[src/rtl/poly_eval_mac.sv]
// Horner-method polynomial evaluator with a single MAC.
// Supports runtime degree, derivative mode and sticky overflow.
module poly_eval_mac #(
  parameter int DATA_W  = 8,
  parameter int RES_W   = 16,
  parameter int MAX_DEG = 4,
  localparam int DEG_W  = $clog2(MAX_DEG + 1)
) (
  input  logic                          clk,
  input  logic                          reset,
  input  logic                          in_valid,
  output logic                          in_ready,
  input  logic                          in_mode,
  input  logic [DEG_W-1:0]              in_deg,
  input  logic [DATA_W-1:0]             in_x,
  input  logic [(MAX_DEG+1)*DATA_W-1:0] in_coef,
  output logic                          out_valid,
  input  logic                          out_ready,
  output logic [RES_W-1:0]              result,
  output logic                          out_ovf
);

  typedef enum logic [1:0] {
    IDLE,
    CALC,
    DONE
  } state_t;

  localparam int NC = MAX_DEG + 1;
  localparam int KW = DEG_W + 1;
  localparam int DW = DATA_W + KW;
  localparam int XW = DW + RES_W;
  localparam int PW = RES_W + DATA_W;
  localparam logic [DEG_W-1:0] MAXD = DEG_W'(MAX_DEG);

  state_t state_q, state_d;
  logic [RES_W-1:0] acc_q, acc_d;
  logic [RES_W-1:0] result_q, result_d;
  logic [DEG_W-1:0] cnt_q, cnt_d;
  logic [DATA_W-1:0] x_q, x_d;
  logic [RES_W-1:0] coef_q [NC];
  logic [RES_W-1:0] coef_d [NC];
  logic ovf_q, ovf_d;
  logic out_ovf_q, out_ovf_d;
  logic out_valid_q, out_valid_d;

  logic [(NC+1)*DATA_W-1:0] coef_x;
  logic [DEG_W-1:0] n_eff, e_eff;
  logic [RES_W-1:0] ceff [NC];
  logic [DW-1:0] dprod;
  logic [XW-1:0] dext;
  logic trunc;

  assign coef_x = {{DATA_W{1'b0}}, in_coef};

  // Effective coefficient set for the requested mode, built at accept time
  always_comb begin
    n_eff = (in_deg > MAXD) ? MAXD : in_deg;
    e_eff = n_eff;
    if (in_mode) begin
      e_eff = (n_eff == '0) ? '0 : n_eff - 1'b1;
    end
    trunc = 1'b0;
    dprod = '0;
    dext  = '0;
    for (int k = 0; k < NC; k++) begin
      ceff[k] = RES_W'(coef_x[k*DATA_W +: DATA_W]);
      if (in_mode) begin
        if (k < MAX_DEG) begin
          dprod = DW'(k + 1) * DW'(coef_x[(k+1)*DATA_W +: DATA_W]);
          dext  = XW'(dprod);
          ceff[k] = dext[RES_W-1:0];
          if ((DEG_W'(k) < n_eff) && (dext[XW-1:RES_W] != '0)) begin
            trunc = 1'b1;
          end
        end else begin
          ceff[k] = '0;
        end
      end
    end
    if (in_mode && (n_eff == '0)) begin
      ceff[0] = '0;
    end
  end

  logic [PW-1:0] mul;
  logic [RES_W:0] sum;
  logic [DEG_W-1:0] cidx;
  logic step_ovf;

  assign cidx = cnt_q - 1'b1;
  assign mul = PW'(acc_q) * PW'(x_q);
  assign sum = {1'b0, mul[RES_W-1:0]} + {1'b0, coef_q[cidx]};
  assign step_ovf = (mul[PW-1:RES_W] != '0) || sum[RES_W];

  always_comb begin
    state_d     = state_q;
    acc_d       = acc_q;
    cnt_d       = cnt_q;
    x_d         = x_q;
    coef_d      = coef_q;
    ovf_d       = ovf_q;
    result_d    = result_q;
    out_ovf_d   = out_ovf_q;
    out_valid_d = out_valid_q;
    unique case (state_q)
      IDLE: begin
        if (in_valid) begin
          x_d     = in_x;
          coef_d  = ceff;
          acc_d   = ceff[e_eff];
          cnt_d   = e_eff;
          ovf_d   = trunc;
          state_d = CALC;
        end
      end
      CALC: begin
        if (cnt_q == '0) begin
          state_d = DONE;
        end else begin
          acc_d = sum[RES_W-1:0];
          cnt_d = cidx;
          ovf_d = ovf_q | step_ovf;
        end
      end
      DONE: begin
        // First DONE cycle publishes the result; the handshake follows
        if (!out_valid_q) begin
          out_valid_d = 1'b1;
          result_d    = acc_q;
          out_ovf_d   = ovf_q;
        end else if (out_ready) begin
          out_valid_d = 1'b0;
          state_d     = IDLE;
        end
      end
      default: state_d = IDLE;
    endcase
  end

  always_ff @(posedge clk) begin
    if (!reset) begin
      state_q     <= IDLE;
      acc_q       <= '0;
      cnt_q       <= '0;
      x_q         <= '0;
      ovf_q       <= 1'b0;
      result_q    <= '0;
      out_ovf_q   <= 1'b0;
      out_valid_q <= 1'b0;
      for (int k = 0; k < NC; k++) begin
        coef_q[k] <= '0;
      end
    end else begin
      state_q     <= state_d;
      acc_q       <= acc_d;
      cnt_q       <= cnt_d;
      x_q         <= x_d;
      ovf_q       <= ovf_d;
      result_q    <= result_d;
      out_ovf_q   <= out_ovf_d;
      out_valid_q <= out_valid_d;
      coef_q      <= coef_d;
    end
  end

  assign in_ready  = (state_q == IDLE);
  assign out_valid = out_valid_q;
  assign result    = result_q;
  assign out_ovf   = out_ovf_q;

endmodule

[config.mk]
export PLATFORM = ihp-sg13g2
export DESIGN_NAME = poly_eval_mac
export DESIGN_NICKNAME = d
export VERILOG_FILES = /design/src/rtl/poly_eval_mac.sv
export SDC_FILE = /design/constraint.sdc
export NUM_CORES = 1
export LEC_CHECK = 0
export BUFFER_PORTS_ARGS = -buffer_cell sg13g2_buf_2
export CORE_MARGIN = 20
export CORE_UTILIZATION = 58
export DETAILED_ROUTE_END_ITERATION = 16
export PLACE_DENSITY = 0.79
export SYNTH_ARGS = -nofsm -noshare
export SYNTH_HDL_FRONTEND = slang
export SYNTH_SLANG_ARGS = --single-unit
export TNS_END_PERCENT = 50
[constraint.sdc]
create_clock -name clk -period 3 [get_ports clk]
set_clock_uncertainty 0.15 [all_clocks]
set_input_delay 0.45 -clock clk [delete_from_list [all_inputs] [get_ports clk]]
set_output_delay 0.45 -clock clk [all_outputs]
set_load 0.02 [all_outputs]
### After elaboration in Yosys (flattened, before gate mapping)

Cells that the tools add are included.
W data, S select, Z words.

| storage, ports and cells | value |
|---|---|
| register bits after elaboration | 128 |
| bits of input ports | 56 |
| output and inout bits | 19 |
| logic and storage cells | 74 |

| operators by class | value |
|---|---|
| $add $sub $neg | 3 |
| $mul | 2 |
| $lt $le $gt $ge | 3 |
| equality and inequality tests | 7 |
| mux-type cells | 31 |
| bitwise operators | 4 |
| reductions and logical operators | 11 |

Operators with widths:

| cell | count |
|---|---|
| $mux W16 | 7 |
| $bmux W16 S3 | 2 |
| $pmux W16 S2 | 1 |
| $mul A16 B8 Y24 | 1 |
| $mux W10 | 2 |
| $add A16 B16 Y17 | 1 |
| $mux W8 | 2 |
| $mux W3 | 5 |
| $mul A2 B8 Y10 const A | 1 |
| $ne A2 B2 Y1 const B | 5 |
| $mux W9 | 1 |
| $ge A4 B4 Y1 const B | 2 |
| $mux W2 | 4 |
| $not A3 Y4 | 2 |
| $reduce_bool A8 Y1 | 1 |
| $logic_not A3 Y1 | 2 |
| $pmux W2 S3 | 1 |
| $pmux W3 S2 | 1 |
| $sub A3 B1 Y3 const B | 2 |
| $mux W1 | 4 |
| $reduce_and A2 Y1 | 2 |
| $reduce_and A4 Y1 | 1 |
| $gt A3 B3 Y1 const B | 1 |
| $reduce_and A3 Y1 | 1 |
| 9 further kinds | 9 |

### Longest topological paths before layout

Gate-level depths: netlist (run 1).

| logic depth | value |
|---|---|
| depth after elaboration | 11 |
| mapped depth | 25 |
| gate-level depth less buffers | 17 |

### Worst setup path before layout (run 1)

No wires, ideal clock.

| timing | value |
|---|---|
| kind | reg2reg |
| start point | register acc_q[2] |
| end point | register acc_q[13] |
| setup time | 0.119 ns |
| arrival time | 2.595 ns |
| data required time | 2.731 ns |
| path slack | 0.136 ns |
| stages on the path, launching flop included | 23 |
| path buffers | 5 |
| clock period less this slack | 2.864 ns |
| path through | dfrbpq_1 buf_8 buf_8 nand4_1 o21ai_1 buf_2 xnor2_1 nor3_1 o21ai_1 xor2_1 xnor2_1 a221oi_1 or3_2 and3_1 mux2_1 nand3_1 buf_4 nand3_1 buf_4 mux2_1 a221oi_1 mux2_1 nand2_1 |

| between the ends | value |
|---|---|
| word-level cells in the longest chain between the ends | 4 |

Ends and longest elaborated chain:

| element | line | source |
|---|---|---|
| from (decl) | 37 | `logic [RES_W-1:0] acc_q, acc_d;` |
| from (signal assigned) | 144 | `acc_q <= '0;` |
| from (signal assigned) | 156 | `acc_q <= acc_d;` |
| $mul A16 B8 Y24 | 92 | `assign mul = PW'(acc_q) * PW'(x_q);` |
| $add A16 B16 Y17 | 93 | `assign sum = {1'b0, mul[RES_W-1:0]} + {1'b0, coef_q[cidx]};` |
| $mux W16 | 118 | `if (cnt_q == '0) begin` |
| $pmux W16 S2 | 106 | `unique case (state_q)` |

Every way passes these cells. The select of a mux whose other input is x is not followed.
A chain may end at the register's enable or synchronous reset.

### Worst setup path after layout (run 1)

| timing | value |
|---|---|
| start point | register x_q[3] |
| end point | register acc_q[15] |

| between the ends | value |
|---|---|
| word-level cells in the longest chain between the ends | 4 |

Ends and longest elaborated chain:

| element | line | source |
|---|---|---|
| from (decl) | 40 | `logic [DATA_W-1:0] x_q, x_d;` |
| from (signal assigned) | 146 | `x_q <= '0;` |
| from (signal assigned) | 158 | `x_q <= x_d;` |
| $mul A16 B8 Y24 | 92 |  |
| $add A16 B16 Y17 | 93 |  |
| $mux W16 | 118 |  |
| $pmux W16 S2 | 106 |  |

Every way passes these cells. The select of a mux whose other input is x is not followed.

==> results of run 1 <==
registers in the layout (all words and copies together), names as in the netlist:
register   cells
coef_q        45
acc_q         16
result        16
x_q            8
cnt_q          3
state_q        2
out_ovf        1
out_valid      1
ovf_q          1
repair_timing:
action / CTS / global route
pin swaps: 31 / 37
setup buffers: 34 / 21
endpoints found under the setup margin: 7 / 9
gates resized for setup: 35 / 12
cloned: 0 / 0
cell type report:
type                    instances  area share [%]
clock buffers                  17            3.28
clock inverters                 3          0.0715
inverters                      33           0.786
multi-input cells            1275            57.0
flip-flops and latches         93            20.0
tie cells                      93            2.95
repair buffers                428            15.9
cells by family after synthesis:
group	Yosys count	synth area share, %
flops	93	23.3
buf+inv	197	10.4
other cells	1	0.0371
xor+xnor	196	14.6
mux	41	3.91
simple gates	670	29.0
compound gates	368	18.7
per-layer routing:
layer | vias to the layer above | part of all wire (%)
Metal1 | 6001 | -
Metal4 | 6 | 7.5
Metal2 | 5342 | 53
Metal5 | - | 0.094
Metal3 | 555 | 39
worst register-to-register path, stage by stage, from the launching register on:
cell,delay [ps]
dfrbpq_2,240
a22oi_1,80
o21ai_1,140
buf_1,120
xnor2_1,130
buf_1,110
o21ai_1,110
o21ai_1,100
xor2_1,170
xnor2_1,110
a221oi_1,230
or3_1,160
buf_1,100
and3_1,160
mux2_1,190
nand3_1,90
nand3_1,150
buf_2,130
nor2b_2,60
o21ai_1,90
xnor2_1,120
o21ai_1,120
through the flow:
step	utilization, %	std cells	setup TNS, ps	hold slack (ps)	power [uW]
6_report	70.1	1942	-1160	146	4130
5_1_grt	70.1	1942	-3430	129	4280
4_1_cts	69.5	1922	-234	145	4100
3_5_place_dp	66.0	1868	-1060	137	2860
3_3_place_gp	66.0	1868	-359	133	2830
2_1_floorplan	-	1658	0	123	2600
how the worst max path moves through the flow:
stage	start	end	cells after the start
6_report	x_q[3]	acc_q[15]	21
5_1_grt	acc_q[2]	acc_q[15]	21
2_1_floorplan	acc_q[2]	acc_q[13]	22
3_5_place_dp	acc_q[4]	acc_q[15]	21
3_3_place_gp	acc_q[4]	acc_q[14]	21
4_1_cts	x_q[3]	acc_q[15]	20
power by group:
group          total (uW)  internal, uW  switching (uW)
Sequential           1860          1800            59.9
Combinational        1060           436             625
Clock                1200           801             403
Total                4130          3040            1090
cells in the final DEF, fill, tap and decap left out, types with 19 or more instances in the layout:
cell type | netlist | routed
or2_1 | 29 | 29
nand2b_1 | 22 | 22
nand2_1 | 226 | 223
xor2_1 | 63 | 63
tiehi | 1 | 93
a21o_1 | 28 | 28
nor3_1 | 42 | 40
and2_1 | 45 | 44
nand4_1 | 19 | 19
o21ai_1 | 136 | 136
dfrbpq_1 | 93 | 83
inv_1 | 33 | 36
nor2b_1 | 38 | 38
a22oi_1 | 43 | 43
xnor2_1 | 133 | 133
buf_1 | 100 | 294
a21oi_1 | 134 | 131
nand3_1 | 55 | 55
a221oi_1 | 25 | 25
buf_2 | 23 | 113
nor2_1 | 133 | 131
mux2_1 | 40 | 40
==> qor.yml, run 1 <==
outcome:
  status: "finished, violations left"
  violations: "max-fanout violations, negative setup slack"
critical_path:
  crit_chain: "a22oi_1, o21ai_1, buf_1, xnor2_1, buf_1, o21ai_1, o21ai_1, xor2_1, xnor2_1, a221oi_1, or3_1, buf_1, and3_1, mux2_1, nand3_1, nand3_1, buf_2, nor2b_2, o21ai_1, xnor2_1, o21ai_1"
  path_max_fanout: 8
  reg2reg_depth: 21
  path_delay_family: "compound AO/OA/AOI/OAI gates"
  crit_buf_inv: 4
  crit_slowest_cell: "dfrbpq_2"
  critPathArrivalTime_ps: 3220
  worstSetupEndpointType: "flop"
  worstSetupPathType: "reg2reg"
  cp-start-kind: "flop"
  r2r_start: "x_q[3]"
  rrSetupSlack_ps: -210
  slowest_delay_ps: 240
  r2r_end: "acc_q[15]"
  worstPathRequired_ps: 3010
  cpMostUsedCell: "o21ai_1"
floorplan:
  start_util_pct: 60.0
  core_mm2: 0.0326
  die-area_mm2: 0.0500
  nWellTaps: 0
  die_y_um: 224
  rows: 47
  die_w_um: 224
  io_pins: 75
placed_design:
  port_buffers: 74
  place_ws_ps: -260
  hpwl_um: 35800
  place_congestion: 0.564
  postPlaceCellArea_mm2: 0.0215
detailed_routing:
  via_per_inst: 6.13
  via_count: 11900
  dr.pass1.iters: 4
  routed_wl_um: 44500
  routed-wl-metal3_um: 17300
  metal2_length_um: 23800
  first_iter_violations: 867
  ant_nets: 0
  wl_metal4_um: 3350
  routedWlPerCell_um: 22.9
  drc: 0
synth:
  ys_seq_area_share_pct: 23.3
  synth_area_leaders: "dfrbpq_1 23%, xnor2_1 9.9%, nand2_1 8.4%"
  synth_ff_type: "dfrbpq_1"
  yosys.area.top_type: "dfrbpq_1"
  synth_seq_cells: 93
  yosysMostFrequentCell: "nand2_1"
  synth_area_per_cell_um2: 12.5
  yosys_warnings: 1
  synth_cells: 1566
  synth_commonest_cells: "226 x nand2_1, 136 x o21ai_1, 134 x a21oi_1, 133 x nor2_1, 133 x xnor2_1"
  yosysTopAreaCellShare_pct: 23.3
  synth_cell_types: 39
  synth_area_mm2: 0.0195
sta:
  post-route-min-period_ps: 3210
  drv_fanout: 1
  rsz0062_at_grt: "yes"
  final_hold_viol_count: 0
  finalCritPeriodShare_pct: 107
  setup_ws_ps: -211
  max-slew-margin-rel_pct: 81.9
  final_max_slew_viol_count: 0
  finalSetupViolCount: 8
  max_clock_freq_ghz: 0.311
  worstMarginPinSlew_ps: 455
final_layout:
  fillCellCount: 1633
  multi_input_area_mm2: 0.0130
  antenna_cells: 0
  nets: 1997
  area_delta_synth_final_pct: 16.9
  seq_area_mm2: 0.00457
  finalInstanceArea_mm2: 0.0228
  drive_gt1_share_pct: 9.94
worst_hold_path:
  hp-start: "coef_q[48]"
  worstHoldPathCells: 2
  hold_path.class: "reg2reg"
  hold_end: "coef_q[48]"
global_route:
  grt_pass1_vias: 11200
  grt_max_degree: 17
  antenna_found_initial: 0
  busiest_layer: "Metal2"
  use_metal2_pct: 30.5
  grt_usage_pct: 11.4
  grt_pass1_wl_um: 69400
  grt_use_metal3_pct: 16.1
  grtUsagemetal4_pct: 0.662
  grt_remaining_overflow: 0
cts:
  cts_tree: "done"
  cts_sinks: 93
  clockBufferDepth: 2
  clockRootBuffer: "buf_8"
  cts_buffers: 17
  clk_pin_slew_ps: 30
  clock_latency_ps: 300
  hold_buffers: 0
  cts.htree.levels: 4
pwr:
  pwr_density_cell_mw_per_mm2: 181
  leakage_uw: 0.742
  vdd_ir_drop_max_v: 0.00530
run:
  cap_violations: 0
Power figures use the tool's default switching activity.
==> inputs of run 2 (changes only) <==
Settings changed: TNS_END_PERCENT 50 to not set.
==> run 2 against run 1 <==
Against the previous run:
- the flow still finishes with violations (max-fanout violations, negative setup slack)
- register-to-register slack worse by 20 ps
- design area up 0.16%
- via count is 0.39% higher
- global-route usage stayed put
- final cell count up 0.10%
- sequential power about the same
==> qor.yml, run 2 (synthesis gave the netlist of run 1 again) <==
worst_hold_path:
  hold_path.class: "reg2reg"
  worstHoldPathCells: 2  # unchanged
critical_path:
  cp-start-kind: "flop"
  reg2reg_depth: 21  # unchanged
  critPathArrivalTime_ps: 3240  # +20 ps
  worstSetupEndpointType: "flop"
  worstSetupPathType: "reg2reg"
  cpMostUsedCell: "o21ai_1"
  path_max_fanout: 8  # unchanged
  slowest_delay_ps: 240  # about the same
  crit_slowest_cell: "dfrbpq_2"
  worstPathRequired_ps: 3010  # about the same
  crit_chain: "a22oi_1, o21ai_1, buf_1, xnor2_1, buf_1, o21ai_1, o21ai_1, xor2_1, xnor2_1, a221oi_1, or3_1, buf_1, and3_2, mux2_1, nand3_1, nand3_1, buf_2, nor2b_2, o21ai_1, xnor2_1, o21ai_1"
sta:
  setup_ws_ps: -229  # -17.7 ps
  final_hold_viol_count: 0  # unchanged
  max_clock_freq_ghz: 0.310  # -0.55%
  finalSetupViolCount: 9  # +1
  drv_fanout: 1  # unchanged
  finalCritPeriodShare_pct: 108  # +0.59 points
  tns_ps: -1340  # -179 ps
  post-route-min-period_ps: 3230  # +17.7 ps
  max-slew-margin-rel_pct: 81.9  # about the same
  rsz0062_at_grt: "yes"
  worstMarginPinSlew_ps: 455  # -0.127 ps
  final_max_slew_viol_count: 0  # unchanged
global_route:
  grt_usage_pct: 11.4  # unchanged
  grt_max_degree: 17  # unchanged
  grt_pass1_wl_um: 69400  # unchanged
  grt_remaining_overflow: 0  # unchanged
  grt_pass1_vias: 11200  # +0.0089%
  antenna_found_initial: 0  # unchanged
placed_design:
  post-place-cells: 1868  # unchanged
  hpwl_um: 35800  # unchanged
  place_congestion: 0.564  # unchanged
  port_buffers: 74  # unchanged
cts:
  cts_buffers: 17  # unchanged
  cts.htree.levels: 4  # unchanged
  cts_tree: "done"
  clockBufferDepth: 2  # unchanged
  clk_pin_slew_ps: 30  # about the same
  clockRootBuffer: "buf_8"
  clock_latency_ps: 300  # about the same
  cts_sinks: 93  # unchanged
  hold_buffers: 0  # unchanged
final_layout:
  final_cells: 1944  # +0.10%
  layout_commonest_cell: "buf_1"
  final_cell_mix: "293 x buf_1, 221 x nand2_1, 136 x o21ai_1"
  antenna_cells: 0  # unchanged
  regMostFlops: "coef_q"
  drive_gt1_share_pct: 10.3  # +0.40 points
  finish.utilization_pct: 70.2  # +0.11 points
  nets: 1999  # +0.10%
  largest_reg_flops: 45  # unchanged
  area_delta_synth_final_pct: 17.1
pwr:
  leakage_uw: 0.741  # -0.21%
  power.share.clock_pct: 29.2  # about the same
  p_switching_uw: 1090  # +0.23%
  pwr_density_cell_mw_per_mm2: 180  # about the same
  p_comb_share_pct: 25.7  # about the same
  vdd_ir_drop_max_v: 0.00518  # -2.4%
  swShare_pct: 26.4  # +0.037 points
  internal_power_uw: 3040  # about the same
  p_seq_share_pct: 45.0  # about the same
floorplan:
  rows: 47  # unchanged
  start_util_pct: 60.0  # unchanged
  die_w_um: 224  # unchanged
  die-area_mm2: 0.0500  # unchanged
  core_mm2: 0.0326  # unchanged
  die_y_um: 224  # unchanged
  nWellTaps: 0  # unchanged
  io_pins: 75  # unchanged
outcome:
  violations: "max-fanout violations, negative setup slack"
  status: "finished, violations left"
detailed_routing:
  routed_wl_um: 44500  # about the same
  via_count: 12000  # +0.39%
  dr.pass1.iters: 5  # +1
  routedWlPerCell_um: 22.9  # about the same
  via_per_inst: 6.15  # +0.29%
  drc: 0  # unchanged
  first_iter_violations: 841  # -3.0%
  ant_nets: 0  # unchanged
run:
  cap_violations: 0  # unchanged
run 2: stage by stage:
step / instance area (um2) / setup WS, ps / total power, uW / hold WS (ps)
6_report: 22900 / -229 / 4130 / 146
5_1_grt: 22900 / -467 / 4280 / 129
4_1_cts: 22600 / -72.1 / 4100 / 145
3_5_place_dp: 21500 / -260 / 2860 / 137
3_3_place_gp: 21500 / -131 / 2830 / 133
2_1_floorplan: 20200 / 136 / 2600 / 123
run 2: power by group through the flow:
stage          logic [uW]  registers (uW)  clock network (uW)
3_3_place_gp          962            1870                   0
3_5_place_dp          990            1870                   0
4_1_cts              1020            1860                1220
5_1_grt              1160            1870                1260
6_report             1060            1860                1210
2_1_floorplan         761            1830                   0
run 2: layout make-up:
type | count | area [um2]
multi-input combinational | 1275 | 13000
timing repair buffer | 430 | 3660
sequential | 93 | 4570
fill | 1631 | 9690
clock inverter | 3 | 16.3
tie | 93 | 675
clock buffer | 17 | 749
inverter | 33 | 180
run 2: final timing paths:
kind	start	to	slack, ps
setup / recovery	x_q[3]	acc_q[15]	-230
hold / removal	coef_q[48]	coef_q[48]	150
setup reg to reg	x_q[3]	acc_q[15]	-230
hold reg to reg	coef_q[48]	coef_q[48]	150
run 2: layer usage:
metal / GRT usage [%] / up-vias / wire, um
Metal1: - / 6005 / -
Metal2: 30.5 / 5374 / 23600
Metal3: 16.1 / 565 / 17400
Metal4: 0.662 / 7 / 3480
Metal5: 0 / - / 39
run 2: timing repair:
| action | 4_1_cts | 5_1_grt |
|---|---|---|
| resized for setup | 35 | 20 |
| pin swaps | 31 | 43 |
| endpoints found under the setup margin | 7 | 9 |
| setup buffers | 34 | 25 |
run 2: worst max-delay path, delay by kind of cell (launching register included):
family	cells	cell delay (ps)
mux	1	180
simple gates	5	630
flops	1	240
buf+inv	4	460
compound gates	7	890
xor+xnor	4	530
==> inputs of run 3 (changes only) <==
Settings changed: CTS_BUF_LIST set to sg13g2_buf_8, SKIP_CTS_REPAIR_TIMING set to 1, SLEW_MARGIN set to 20.
==> run 3 against run 2 <==
Against the previous run:
- the flow still finishes with violations (max-fanout violations, negative setup slack)
- global-route usage decreased by 0.30 points
- total power shrank 11%
- highest routed layer unchanged
- critical path type unchanged
- via count shrank 2.1%
- routed wire length shrank 2.2%
==> qor.yml, run 3 (synthesis gave the netlist of run 1 again) <==
detailed_routing:
  drc: 0  # unchanged
  routed-wl-metal3_um: 17100  # -1.4%
  via_count: 11700  # -2.1%
  via_per_inst: 6.09  # -0.87%
  metal2_length_um: 23200  # -1.8%
  routedWlPerCell_um: 22.7  # -1.0%
  dr.pass1.iters: 7  # +2
  wl_metal4_um: 3200  # -8.1%
  ant_nets: 0  # unchanged
  routed_wl_um: 43600  # -2.2%
  first_iter_violations: 682  # -19%
sta:
  drv_fanout: 1  # unchanged
  finalSetupViolCount: 7  # -2
  tns_ps: -967  # +368 ps
  max-slew-margin-rel_pct: 82.0  # +0.091 points
  setup_ws_ps: -183  # +46.4 ps
  finalCritPeriodShare_pct: 106  # -1.5 points
  max_clock_freq_ghz: 0.314  # +1.5%
  final_max_slew_viol_count: 0  # unchanged
  worstMarginPinSlew_ps: 452  # -2.28 ps
  rsz0062_at_grt: "yes"
  final_hold_viol_count: 0  # unchanged
  post-route-min-period_ps: 3180  # -46.4 ps
critical_path:
  r2r_start: "acc_q[3]"
  r2r_end: "acc_q[14]"
  path_max_fanout: 6  # -2
  crit_slowest_cell: "a221oi_1"
  cp-endpoint: "acc_q[14]"
  worstSetupPathType: "reg2reg"
  crit_start: "acc_q[3]"
  reg2reg_depth: 23  # +9.5%
  slowest_delay_ps: 250  # about the same
  worstSetupEndpointType: "flop"
  cp-start-kind: "flop"
  crit_chain: "buf_1, nand2_2, o21ai_1, buf_1, xnor2_1, buf_1, o21ai_1, o21ai_1, xor2_1, xnor2_1, a221oi_1, or3_2, nand4_1, buf_2, buf_2, nand2_2, a221oi_1, a21o_1, buf_2, a221oi_1, nand3b_1, o21ai_1, and2_1"
  rrSetupSlack_ps: -180  # +50 ps
  worstPathRequired_ps: 2970  # -40 ps
  critPathArrivalTime_ps: 3150  # -90 ps
  cpMostUsedCell: "o21ai_1"
run:
  cap_violations: 0  # unchanged
outcome:
  violations: "max-fanout violations, negative setup slack"
  status: "finished, violations left"
floorplan:
  rows: 47  # unchanged
  die-area_mm2: 0.0500  # unchanged
  start_util_pct: 60.0  # unchanged
  die_w_um: 224  # unchanged
  die_y_um: 224  # unchanged
  io_pins: 75  # unchanged
  core_mm2: 0.0326  # unchanged
  nWellTaps: 0  # unchanged
final_layout:
  regMostFlops: "coef_q"
  nets: 1975  # -1.2%
  area_delta_synth_final_pct: 14.2
  finish.utilization_pct: 68.5  # -1.7 points
  drive_gt1_share_pct: 10.1  # -0.24 points
  layout_commonest_cell: "buf_1"
  antenna_cells: 0  # unchanged
  fillCellCount: 1703  # +4.4%
  largest_reg_flops: 45  # unchanged
  final_cell_mix: "276 x buf_1, 217 x nand2_1, 136 x o21ai_1"
placed_design:
  place_congestion: 0.564  # unchanged
  port_buffers: 74  # unchanged
  hpwl_um: 35800  # unchanged
global_route:
  busiest_layer: "Metal2"
  antenna_found_initial: 0  # unchanged
  grt_remaining_overflow: 0  # unchanged
  grtUsagemetal4_pct: 0.514  # -0.15 points
  use_metal2_pct: 29.4  # -1.1 points
  grt_use_metal3_pct: 16.0  # -0.10 points
  grt_pass1_vias: 11000  # -1.6%
  grt_max_degree: 17  # unchanged
  grt_pass1_wl_um: 67900  # -2.2%
  grt_usage_pct: 11.1  # -0.30 points
pwr:
  internal_power_uw: 2640  # -13%
  p_switching_uw: 1010  # -6.9%
  p_seq_share_pct: 50.8  # +5.8 points
  vdd_ir_drop_max_v: 0.00483  # -6.7%
  leakage_uw: 0.755  # +1.9%
  p_comb_share_pct: 28.6  # +2.9 points
  pwr_density_cell_mw_per_mm2: 164  # -9.3%
  swShare_pct: 27.7  # +1.3 points
  power_uw: 3660  # -11%
  power.share.clock_pct: 20.6  # -8.6 points
cts:
  cts_tree: "done"
  cts.htree.levels: 4  # unchanged
  clock_latency_ps: 240  # -60 ps
  clockBufferDepth: 2  # unchanged
  cts_sinks: 93  # unchanged
  clk_pin_slew_ps: 40  # about the same
  clockRootBuffer: "buf_8"
  cts_buffers: 17  # unchanged
worst_hold_path:
  hold_path.class: "reg2reg"
[run 3: cell count changes in the layout (fill, tap and decap cells not counted), sizes merged]
cell  before  now
buf      447  423
[run 3: how the worst min path moves through the flow]
stage,cells past startpoint,from,slack [ps],to
global placement,2,coef_q[41],130,coef_q[41]
CTS,2,coef_q[2],150,coef_q[2]
floorplan,2,coef_q[25],120,coef_q[25]
finish,2,coef_q[48],150,coef_q[48]
global route,2,coef_q[2],160,coef_q[2]
detailed placement,2,coef_q[2],140,coef_q[2]
[run 3: metrics by stage]
step	cells	worst slack, ps	hold slack, ps	area, um2
detailed placement	1868	-260	137	21500
CTS	1888	-286	146	21900
global placement	1868	-131	133	21500
finish	1920	-183	147	22300
global route	1920	-436	158	22300
floorplan	1658	136	123	20200
[run 3: power by group through the flow]
stage / clock network [uW] / registers [uW] / logic (uW)
after global routing: 804 / 1860 / 1140
after global placement: 0 / 1870 / 962
after floorplan: 0 / 1830 / 761
after detailed placement: 0 / 1870 / 990
after CTS: 761 / 1850 / 996
final: 753 / 1860 / 1050
[run 3: worst max-delay path, delay by kind of cell, from the launching register on]
kind            cells  cell delay (ps)
simple gates        6              610
flops               1              220
compound gates      8             1100
buf+inv             6              550
xor+xnor            3              430
[run 3: layer usage]
| layer | vias to the layer above | share of wire [%] |
|---|---|---|
| Metal5 | - | 0.028 |
| Metal4 | 6 | 7.4 |
| Metal3 | 501 | 39 |
| Metal2 | 5235 | 53 |
| Metal1 | 5959 | - |
[run 3: layout make-up]
type | instances | area (um2) | area share, %
multi-input combinational | 1275 | 13000 | 58.4
sequential | 93 | 4570 | 20.5
timing repair buffer | 406 | 3450 | 15.4
tie | 93 | 675 | 3.02
clock buffer | 17 | 401 | 1.80
inverter | 33 | 180 | 0.804
clock inverter | 3 | 16.3 | 0.0731
